### src/rtl/irq_ctl_pkg.sv
// Shared constants and helpers for the irq_ctl interrupt controller.
package irq_ctl_pkg;
  localparam int NUM_IRQ = 8;
  localparam int COUNT_W = 16;

  localparam logic [4:0] OFF_PENDING  = 5'h00;
  localparam logic [4:0] OFF_MASK     = 5'h04;
  localparam logic [4:0] OFF_OVERFLOW = 5'h08;
  localparam logic [4:0] OFF_COUNT    = 5'h0C;
  localparam logic [4:0] OFF_SWSET    = 5'h10;

  // Word index within the 32-byte window, taken from address bits [4:2].
  typedef enum logic [2:0] {
    REG_PENDING  = OFF_PENDING[4:2],
    REG_MASK     = OFF_MASK[4:2],
    REG_OVERFLOW = OFF_OVERFLOW[4:2],
    REG_COUNT    = OFF_COUNT[4:2],
    REG_SWSET    = OFF_SWSET[4:2]
  } reg_sel_e;

  function automatic logic [3:0] popcount(input logic [NUM_IRQ-1:0] v);
    logic [3:0] pc;
    pc = '0;
    for (int i = 0; i < NUM_IRQ; i++) pc = pc + 4'(v[i]);
    return pc;
  endfunction
endpackage

### src/rtl/irq_ctl_if.sv
// Data-bus view of the controller: core drives address/data/strobe, controller returns load data.
interface irq_ctl_if;
  logic [31:0] dataadr;
  logic [31:0] writedata;
  logic        memwrite;
  logic [31:0] readdata;

  modport master (output dataadr, output writedata, output memwrite, input  readdata);
  modport slave  (input  dataadr, input  writedata, input  memwrite, output readdata);
endinterface

### src/rtl/irq_sync_edge.sv
// Two-flop synchroniser for asynchronous request lines plus a history flop for rise detection.
module irq_sync_edge #(
  parameter int W = 8
) (
  input  logic         ph1,
  input  logic         reset_b,
  input  logic [W-1:0] d,
  output logic [W-1:0] rise
);
  logic [W-1:0] sync1_q, sync1_d;
  logic [W-1:0] sync2_q, sync2_d;
  logic [W-1:0] prev_q,  prev_d;

  always_comb begin
    sync1_d = d;
    sync2_d = sync1_q;
    prev_d  = sync2_q;
  end

  always_ff @(posedge ph1 or negedge reset_b) begin
    if (!reset_b) begin
      sync1_q <= '0;
      sync2_q <= '0;
      prev_q  <= '0;
    end else begin
      sync1_q <= sync1_d;
      sync2_q <= sync2_d;
      prev_q  <= prev_d;
    end
  end

  // A held level yields one event; the line must drop to re-arm.
  assign rise = sync2_q & ~prev_q;
endmodule

### src/rtl/irq_ctl.sv
// Memory-mapped interrupt controller: latches device/software events as pending,
// masks them onto the core's level interrupt lines, tracks overflow and an event count.
module irq_ctl
  import irq_ctl_pkg::*;
#(
  parameter logic [31:0]        BASE       = 32'hFFFF_FF00,
  parameter logic [NUM_IRQ-1:0] MASK_RESET = 8'hFF
) (
  input  logic               ph1,
  input  logic               reset_b,
  input  logic [NUM_IRQ-1:0] irq_in,
  irq_ctl_if.slave           bus,
  output logic [NUM_IRQ-1:0] interrupts
);
  logic [NUM_IRQ-1:0] pending_q,  pending_d;
  logic [NUM_IRQ-1:0] mask_q,     mask_d;
  logic [NUM_IRQ-1:0] overflow_q, overflow_d;
  logic [COUNT_W-1:0] count_q,    count_d;

  logic [NUM_IRQ-1:0] rise, sw_set, pend_clr, ovf_clr, ev, accepted, ovf_new;
  logic [NUM_IRQ-1:0] wdata;
  logic               hit, wr, cnt_clr;
  reg_sel_e           sel;
  logic               unused_bits;

  irq_sync_edge #(.W(NUM_IRQ)) u_sync (
    .ph1     (ph1),
    .reset_b (reset_b),
    .d       (irq_in),
    .rise    (rise)
  );

  assign hit         = (bus.dataadr[31:5] == BASE[31:5]);
  assign wr          = bus.memwrite & hit;
  assign sel         = reg_sel_e'(bus.dataadr[4:2]);
  assign wdata       = bus.writedata[NUM_IRQ-1:0];
  assign unused_bits = ^{bus.writedata[31:NUM_IRQ], bus.dataadr[1:0]};

  always_comb begin
    sw_set   = '0;
    pend_clr = '0;
    ovf_clr  = '0;
    cnt_clr  = 1'b0;
    mask_d   = mask_q;
    if (wr) begin
      case (sel)
        REG_PENDING:  pend_clr = wdata;
        REG_MASK:     mask_d   = wdata;
        REG_OVERFLOW: ovf_clr  = wdata;
        REG_COUNT:    cnt_clr  = 1'b1;
        REG_SWSET:    sw_set   = wdata;
        default:      ;
      endcase
    end

    ev = rise | sw_set;
    // A same-cycle W1C frees the slot, so a coincident event is accepted, not overflowed.
    accepted = ev & (~pending_q | pend_clr);
    ovf_new  = ev & pending_q & ~pend_clr;

    pending_d  = (pending_q & ~pend_clr) | accepted;
    overflow_d = (overflow_q & ~ovf_clr) | ovf_new;
    count_d    = (cnt_clr ? '0 : count_q) + COUNT_W'(popcount(accepted));
  end

  always_ff @(posedge ph1 or negedge reset_b) begin
    if (!reset_b) begin
      pending_q  <= '0;
      mask_q     <= MASK_RESET;
      overflow_q <= '0;
      count_q    <= '0;
    end else begin
      pending_q  <= pending_d;
      mask_q     <= mask_d;
      overflow_q <= overflow_d;
      count_q    <= count_d;
    end
  end

  always_comb begin
    bus.readdata = '0;
    if (hit) begin
      case (sel)
        REG_PENDING:  bus.readdata = {{(32-NUM_IRQ){1'b0}}, pending_q};
        REG_MASK:     bus.readdata = {{(32-NUM_IRQ){1'b0}}, mask_q};
        REG_OVERFLOW: bus.readdata = {{(32-NUM_IRQ){1'b0}}, overflow_q};
        REG_COUNT:    bus.readdata = {{(32-COUNT_W){1'b0}}, count_q};
        default:      bus.readdata = '0;
      endcase
    end
  end

  assign interrupts = pending_q & mask_q;
endmodule

### src/flat_wrapper.sv
// flat-port wrapper written by rule: the top's interface ports become plain ports
module irq_ctl_flat import irq_ctl_pkg::*;
#(
  parameter logic [31:0]        BASE       = 32'hFFFF_FF00,
  parameter logic [NUM_IRQ-1:0] MASK_RESET = 8'hFF
)
  (ph1, reset_b, irq_in, interrupts, bus_dataadr, bus_writedata, bus_memwrite, bus_readdata);
  irq_ctl_if bus_i ();
  input  logic ph1;
  input  logic reset_b;
  input  logic [NUM_IRQ-1:0] irq_in;
  output logic [NUM_IRQ-1:0] interrupts;
  input wire logic [$bits(bus_i.dataadr)-1:0] bus_dataadr;
  input wire logic [$bits(bus_i.writedata)-1:0] bus_writedata;
  input wire logic [$bits(bus_i.memwrite)-1:0] bus_memwrite;
  output wire logic [$bits(bus_i.readdata)-1:0] bus_readdata;
  assign bus_i.dataadr = bus_dataadr;
  assign bus_i.writedata = bus_writedata;
  assign bus_i.memwrite = bus_memwrite;
  assign bus_readdata = bus_i.readdata;
  irq_ctl #(.BASE(BASE), .MASK_RESET(MASK_RESET)) u_core (.ph1(ph1), .reset_b(reset_b), .irq_in(irq_in), .bus(bus_i), .interrupts(interrupts));
endmodule
### config.mk
export PLATFORM = asap7
export DESIGN_NAME = irq_ctl_flat
export DESIGN_NICKNAME = d
export VERILOG_FILES = /design/src/rtl/irq_ctl_pkg.sv /design/src/rtl/irq_ctl_if.sv /design/src/rtl/irq_sync_edge.sv /design/src/rtl/irq_ctl.sv /design/src/flat_wrapper.sv
export SDC_FILE = /design/constraint.sdc
export NUM_CORES = 1
export LEC_CHECK = 0
export BUFFER_PORTS_ARGS = -buffer_cell BUFx2_ASAP7_75t_R
export CAP_MARGIN = 20
export CORE_ASPECT_RATIO = 0.7
export CORE_UTILIZATION = 54
export CORNER = BC
export DETAILED_ROUTE_END_ITERATION = 12
export PLACE_DENSITY_LB_ADDON = 0.25
export SLEW_MARGIN = 10
export SYNTH_ARGS = -nofsm -noshare
export SYNTH_HDL_FRONTEND = slang
export SYNTH_SLANG_ARGS = --single-unit
### constraint.sdc
# times in ps, capacitances in fF
create_clock -name ph1 -period 900 [get_ports ph1]
set_input_delay 180 -clock ph1 [delete_from_list [all_inputs] [get_ports ph1]]
set_output_delay 180 -clock ph1 [all_outputs]
set_load 0.5 [all_outputs]
==> results of run 1 <==
## cell usage in the layout, fill, tap and decap left out, drive strengths merged
master      n
OR4         4
NAND2      19
OR5         1
OAI22      20
AND3       26
OA22        2
MAJ         1
DFFASRHQN  64
OA21       17
TIEHI      64
AO21       18
OAI21       5
AND5        3
FA          6
TIELO      16
AO32        4
BUF        87
INV        44
AND2       17
AOI21       7
NOR2       36
AO31        6
AND4       13
OR3         8
XNOR2      11
OR2         4
## synthesized netlist by cell type (10+ instances only)
cell          n
OAI22x1      20
AND3x1       22
BUFx2        23
NOR2x1       33
INVx1        42
AO21x1       18
DFFASRHQNx1  64
XNOR2x2      10
AND2x2       16
OA21x2       17
NAND2x1      19
## sequential cells by signal, summed over array words and instances (netlist names)
name and count:
u_core.count_q 16, u_core.mask_q 8, u_core.overflow_q 8, u_core.pending_q 8, u_core.u_sync.prev_d 8, u_core.u_sync.prev_q 8
u_core.u_sync.sync1_q 8
## layout make-up
cell class                      count  area [um2]  share of cell area
Tie cell                           80        3.50              0.0546
Clock inverter                      1      0.0729             0.00114
Sequential cell                    64        24.3               0.378
Inverter                           43        2.03              0.0316
Timing Repair Buffer               72        5.25              0.0819
Tap cell                           60        1.75              0.0273
Clock buffer                       15        1.88              0.0293
Multi-Input combinational cell    228        25.4               0.396
## routing by layer
layer	global-route usage	up-vias	share of wire
M5	0.0351	0	0.049
M3	0.177	296	0.47
M7	0	-	0
M2	0.221	2097	0.35
M1	-	1393	-
M6	0	0	0
M4	0.0393	59	0.13
## metrics by stage
step                 util  cell area, um2
floorplan               -            57.4
global placement    0.646            62.2
detailed placement  0.646            62.2
CTS                 0.666            64.1
global route        0.666            64.1
finish              0.666            64.1
## worst max-delay path, cell delays in order
cell and delay [ps]:
BUFx2 10, AND4x1 22, AND5x1 31, AND5x2 49
AND3x2 30, OA21x2 22, INVx1 13, FAx1 47
FAx1 54, INVx1 16, FAx1 27, FAx1 52
FAx1 28, INVx1 23, FAx1 18, INVx1 14
MAJx2 21, AND5x1 32, XNOR2x2 23, AND2x4 13
## power by group through the flow
stage / Combinational [mW] / Clock, mW / Sequential (mW)
CTS: 0.0190 / 0.0906 / 0.0912
global route: 0.0204 / 0.0937 / 0.0912
floorplan: 0.0121 / 0 / 0.0932
global placement: 0.0188 / 0 / 0.0935
detailed placement: 0.0190 / 0 / 0.0935
finish: 0.0193 / 0.0903 / 0.0912
## worst max-delay path by stage
| stage | start | end | slack [ps] | depth (start not counted) |
|---|---|---|---|---|
| after floorplan | bus_dataadr[8] | u_core.count_q[15] | 201 | 20 |
| after global placement | bus_dataadr[8] | u_core.count_q[15] | 161 | 20 |
| after detailed placement | bus_dataadr[8] | u_core.count_q[15] | 158 | 20 |
| after CTS | bus_dataadr[8] | u_core.count_q[15] | 205 | 20 |
| after global routing | bus_dataadr[8] | u_core.count_q[15] | 184 | 20 |
| final | bus_dataadr[8] | u_core.count_q[15] | 205 | 20 |
## logic make-up after synthesis
| kind of cell | synth area share |
|---|---|
| AOI/OAI and AO/OA | 0.181 |
| buffers and inverters | 0.0799 |
| xor gates and xnor gates | 0.0329 |
| DFF | 0.449 |
| and+or+nand+nor | 0.230 |
| other | 0.00162 |
| adders and majority gates | 0.0251 |
==> qor.txt, run 1 <==
CTS Hold Bufs - 0
CTS tree - built
Logic pwr share - 0.096
PwrDens - 3130 nW/um2
DP Worst Slack - 158 ps
Sink Count - 64
data arrival time of the worst path - 728 ps
Worst Setup End Kind - flip-flop
actual slew at the worst max-slew pin - 220 ps
DRT M2 WL - 383 um
CP Launch Type - input port
clk root buf - BUFx4
fin nets - 579
core box area - 96.2 um2
row count - 30
Post-synth ARST share - 1.00
Filler Cell Count - 537
Initial Util - 0.562
critical register-to-register path startpoint - u_core.u_sync.prev_d[0]
Flop pwr share - 0.454
number of CTS-inserted buffers - 9
Syn-to-layout area delta - 18.6%
r2r worst-path depth - 18
Clock Latency Late Sink - 47 ps
Final Skew - 2.39 ps
Die ar. - 145 um2
DR iter-0 viols - 79
Worst-path clk slew - 16 ps
Post-DRT Antenna Nets - 0
Vias/cell - 6.83
Hold Path Class - reg -> reg
maximum clock insertion buffer count - 2
Unique masters post-synth - 37
Post-CTS Setup Repair Bufs - 0
Final Hold Vio Count - 0
Vias - 3,845
share of layout cells above drive strength 1 - 0.320
Die Ht - 10.4 um
Leak - 35.7 nW
r2r setup slk - 398 ps
crit path max fanout - 13
first-pass GRT wire length - 1750 um
H-tree depth - 3
WL M3 - 510 um
post-CTS sizing - 0
M4 wire length - 142 um
Switching Share - 0.256
flop and latch count out of synthesis - 64
Worst Setup Path Type - in -> reg
total power - 201 uW
Ant. Diodes - 0
unrepaired setup endpoints after global routing - false
Post-Synthesis Cells - 364
largest net degree at the start of global routing - 65
Synth Warn # - 1
area leader, netlist - DFFASRHQNx1
final hold slack - 31.0 ps
clock network fraction of design power - 0.450
final setup TNS - 0 ps
DR DRC count - 0
post-synthesis cell area - 54.0 um2
Synth area leaders - DFFASRHQNx1 (45%), OAI22x1 (5.4%), NOR2x1 (5.3%)
HPWL Detailed - 833 um
Slew Viols, Final - 0
Internal - 149 uW
Fmax - 1.44 GHz
WHS Path Cells - 1
syn avg cell area - 0.148 um2
maximum VDD drop - 0.920 mV
vias in the first global route - 3,611
min-delay src - u_core.u_sync.sync1_q[7]
WP data required - 933 ps
Max transition margin - 0.313
max-cap viol count - 0
All-Layer GR Usage - 0.0956
Die X-Extent - 14.0 um
Yosys top cell area share - 0.449
Top FF cell, synth - DFFASRHQNx1
Hold Path End - u_core.u_sync.prev_d[7]
status - completed
input/output buffers - 72
DR pass1 iterations - 3
final period utilization - 0.773
Net Sw Power - 51.3 uW
Placer Congestion - 0.570
I/O Pins - 115
fin crit period - 695 ps
global route overflow - 0
DRT Wirelength - 1090 um
sequential-to-total area share from yosys stat - 0.449
WL per Instance - 1.94 um
r2r endpoint - u_core.count_q[15]
cell total after placement - 547
setup ws final - 205 ps
Non-Filler Instances - 563
# setup viols final - 0
Power figures use the tool's default switching activity.
==> run 2, diff against run 1 <==
- CORE_UTILIZATION: 54 -> 49
- clock period: 900 -> 620 ps (I/O delays scaled with it)
==> qor.txt, run 2 (same netlist as run 1, synthesis figures left out) <==
clk root buf - BUFx4
Final Skew - 3.27 ps
DR pass1 iterations - 4
All-Layer GR Usage - 0.0929
Post-DRT Antenna Nets - 0
first-pass GRT wire length - 1800 um
Internal - 193 uW
vias in the first global route - 3,669
Placer Congestion - 0.567
Slew Viols, Final - 0
setup ws final - 16.1 ps
core box area - 108 um2
Initial Util - 0.501
DP Worst Slack - -40.8 ps
WHS Path Cells - 1
input/output buffers - 72
CTS tree - built
maximum VDD drop - 1.18 mV
Vias/cell - 6.55
r2r worst-path depth - 18
Worst-path clk slew - 16 ps
Logic pwr share - 0.107
max-cap viol count - 0
Die Ht - 10.8 um
number of CTS-inserted buffers - 9
HPWL Detailed - 883 um
WP data required - 653 ps
DR iter-0 viols - 101
Max transition margin - 0.601
fin crit period - 604 ps
Hold Path Class - reg -> reg
# setup viols final - 0
crit path max fanout - 8
DRT Wirelength - 1150 um
Sink Count - 64
Switching Share - 0.296
Fmax - 1.66 GHz
unrepaired setup endpoints after global routing - false
Syn-to-layout area delta - 22.4%
share of layout cells above drive strength 1 - 0.350
data arrival time of the worst path - 637 ps
global route overflow - 0
Final Hold Vio Count - 0
status - completed
Worst Setup End Kind - flip-flop
Flop pwr share - 0.481
Clock Latency Late Sink - 47 ps
final setup TNS - 0 ps
Leak - 37.9 nW
maximum clock insertion buffer count - 2
max FFs per register - 16
PwrDens - 4150 nW/um2
CP Launch Type - input port
clock network fraction of design power - 0.413
Net Sw Power - 81.2 uW
Vias - 3,877
actual slew at the worst max-slew pin - 128 ps
Die X-Extent - 14.6 um
total power - 274 uW
I/O Pins - 115
DR DRC count - 0
row count - 32
register with the most flip-flops - u_core.count_q
leading cell type in the layout, fill and taps excluded - BUFx2
fin nets - 604
final hold slack - 29.6 ps
most frequent cells in the layout - BUFx2 (72), DFFASRHQNx1 (64), TIEHIx1 (64), INVx1 (42), NOR2x1 (33)
final period utilization - 0.974
largest net degree at the start of global routing - 37
Worst Setup Path Type - in -> reg
WL per Instance - 1.94 um
Die ar. - 157 um2
H-tree depth - 3
Ant. Diodes - 0
## run 2: changes by cell type in the layout (fill, tap and decap cells not counted), sizes merged
| cell | before | now |
|---|---|---|
| OAI21 | 5 | 6 |
| BUF | 87 | 106 |
| INV | 44 | 49 |
## run 2: path summary, 6_finish.rpt
path,slack [ps],from,endpoint
min in group asynchronous,93,reset_b,u_core.u_sync.prev_d[6]
setup reg to reg,124,u_core.u_sync.prev_d[0],u_core.count_q[15]
hold / removal,30,u_core.u_sync.sync1_q[1],u_core.u_sync.prev_d[1]
hold reg to reg,30,u_core.u_sync.sync1_q[1],u_core.u_sync.prev_d[1]
setup / recovery,16,bus_dataadr[8],u_core.count_q[15]
max in group asynchronous,420,reset_b,u_core.mask_q[2]
## run 2: through the flow
step                      instance area [um2]   util  cells
final                                    66.1  0.614    592
after global routing                     66.1  0.614    592
after CTS                                65.8  0.611    589
after detailed placement                 64.2  0.596    573
after global placement                   64.2  0.596    573
after floorplan                          57.4      -    442
## run 2: cell type report
cell class / instances / area, um2
Tap cell: 64 / 1.87
Tie cell: 80 / 3.50
Timing Repair Buffer: 96 / 7.35
Sequential cell: 64 / 24.3
Clock inverter: 6 / 0.496
Fill cell: 571 / 41.6
Clock buffer: 10 / 1.15
Multi-Input combinational cell: 229 / 25.5
Inverter: 43 / 2.03
## run 2: power groups by stage
stage	clock network, mW	logic [mW]	registers, mW
CTS	0.114	0.0290	0.132
global placement	0	0.0286	0.135
global route	0.120	0.0309	0.132
finish	0.113	0.0292	0.132
detailed placement	0	0.0289	0.135
floorplan	0	0.0175	0.135
## run 2: routing by layer
| layer | track usage | part of all wire | routed length, um |
|---|---|---|---|
| M2 | 0.209 | 0.35 | 406 |
| M3 | 0.171 | 0.45 | 512 |
| M4 | 0.0482 | 0.15 | 170 |
| M5 | 0.0309 | 0.052 | 60 |
| M6 | 0 | 0 | 0 |
| M7 | 0 | 0 | 0 |
## run 2: what timing repair did
item	4_1_cts	5_1_grt
hold buffers	0	0
setup buffers	0	2
endpoints found under the setup margin	0	4
resized for setup	0	0
## run 2: worst max-delay path, stage by stage
cell and delay (ps):
BUFx2 10, AND4x1 22, AND5x1 27, AND5x2 37, AO31x2 24, NAND2x1 10
XNOR2x2 24, FAx1 43, FAx1 52, INVx1 13, FAx1 33, FAx1 58
FAx1 28, INVx1 19, FAx1 20, INVx1 14, MAJx2 24, AND5x1 17
XNOR2x2 21, AND2x4 13
==> run 3, diff against run 2 <==
- CORE_ASPECT_RATIO: 0.7 -> 0.8
==> qor.txt, run 3 (same netlist as run 1, synthesis figures left out) <==
actual slew at the worst max-slew pin - 104 ps
Post-CTS Setup Repair Bufs - 0
largest net degree at the start of global routing - 35
first-pass GRT wire length - 1750 um
DRT Wirelength - 1080 um
crit path max fanout - 8
most frequent cells in the layout - BUFx2 (74), DFFASRHQNx1 (64), TIEHIx1 (64), INVx1 (42), NOR2x1 (33)
Placer Congestion - 0.581
clock network fraction of design power - 0.423
Fmax - 1.67 GHz
Hold Path Class - reg -> reg
Post-DRT Antenna Nets - 0
DR pass1 iterations - 4
DR DRC count - 0
Final Hold Vio Count - 0
Worst Setup End Kind - flip-flop
leading cell type in the layout, fill and taps excluded - BUFx2
All-Layer GR Usage - 0.0892
Die Ht - 11.4 um
register with the most flip-flops - u_core.count_q
Initial Util - 0.505
fin nets - 598
final period utilization - 0.966
Switching Share - 0.269
WP data required - 652 ps
Die ar. - 157 um2
multi-input combinational cell area - 25.4 um2
Max transition margin - 0.676
max FFs per register - 16
CP Launch Type - input port
Internal - 203 uW
status - completed
row count - 34
number of CTS-inserted buffers - 9
global route overflow - 0
Register Area - 24.3 um2
final hold slack - 29.0 ps
Sink Count - 64
Non-Filler Instances - 590
Clock Latency Late Sink - 47 ps
I/O Pins - 115
DR iter-0 viols - 68
share of layout cells above drive strength 1 - 0.345
Ant. Diodes - 0
# setup viols final - 0
Filler Cell Count - 591
CTS Hold Bufs - 0
cell total after placement - 574
Slew Viols, Final - 0
unrepaired setup endpoints after global routing - false
post-CTS sizing - 0
maximum VDD drop - 1.50 mV
HPWL Detailed - 851 um
Vias - 3,825
Syn-to-layout area delta - 21.7%
Net Sw Power - 74.8 uW
input/output buffers - 72
Final Skew - 3.40 ps
maximum clock insertion buffer count - 2
Die X-Extent - 13.7 um
Vias/cell - 6.48
PwrDens - 4230 nW/um2
fin crit period - 599 ps
Leak - 37.4 nW
data arrival time of the worst path - 631 ps
WL per Instance - 1.83 um
Logic pwr share - 0.102
Worst-path clk slew - 16 ps
Worst Setup Path Type - in -> reg
max-cap viol count - 0
Flop pwr share - 0.475
clk root buf - BUFx4
H-tree depth - 3
CTS tree - built
core box area - 107 um2
vias in the first global route - 3,785
run 3: per-layer routing:
layer,part of all wire,wire (um),track usage
M5,0.073,79,0.0444
M3,0.46,496,0.175
M4,0.099,107,0.0283
M7,0,0,0
M6,0,0,0
M2,0.37,397,0.192
run 3: metrics by stage:
stage / area, um2 / TNS [ps] / power, mW / setup WS (ps) / utilization
after detailed placement: 64.0 / -203 / 0.164 / -26.2 / 0.598
after floorplan: 57.4 / -1.03 / 0.153 / -1.03 / -
after CTS: 65.8 / 0 / 0.279 / 19.8 / 0.614
final: 65.8 / 0 / 0.278 / 20.9 / 0.614
after global routing: 65.8 / 0 / 0.285 / 6.13 / 0.614
after global placement: 64.0 / -179 / 0.163 / -25.4 / 0.598
run 3: final timing paths:
path / from / to / slack, ps / cells past startpoint
worst max-delay path: bus_dataadr[8] / u_core.count_q[15] / 21 / 20
worst min-delay path: u_core.u_sync.sync1_q[7] / u_core.u_sync.prev_d[7] / 29 / 1
worst max register to register: u_core.u_sync.prev_d[0] / u_core.count_q[15] / 129 / 18
worst min register to register: u_core.u_sync.sync1_q[7] / u_core.u_sync.prev_d[7] / 29 / 1
max in group asynchronous: reset_b / u_core.mask_q[2] / 421 / 2
min in group asynchronous: reset_b / u_core.pending_q[6] / 92 / 1
run 3: cell type report:
class / count / area share
clock buffers: 14 / 0.0242
clock inverters: 2 / 0.00222
inverters: 43 / 0.0308
multi-input cells: 228 / 0.386
flip-flops and latches: 64 / 0.369
well taps: 68 / 0.0301
tie cells: 80 / 0.0532
repair buffers: 91 / 0.105
run 3: power by group through the flow:
stage / Clock [mW] / Combinational (mW) / Sequential (mW)
2_1_floorplan: 0 / 0.0175 / 0.135
3_3_place_gp: 0 / 0.0278 / 0.135
3_5_place_dp: 0 / 0.0281 / 0.135
4_1_cts: 0.119 / 0.0282 / 0.132
5_1_grt: 0.123 / 0.0303 / 0.132
6_report: 0.118 / 0.0284 / 0.132
run 3: critical path, stage by stage:
cell and delay, ps:
BUFx2 10, AND4x1 21, AND5x1 27, AND5x2 37
AND3x2 27, OA21x2 18, INVx1 12, FAx1 49
FAx1 54, INVx1 15, FAx1 23, FAx1 53
FAx1 29, INVx1 23, FAx1 20, INVx1 13
MAJx2 23, AND5x1 16, XNOR2x2 21, AND2x4 13
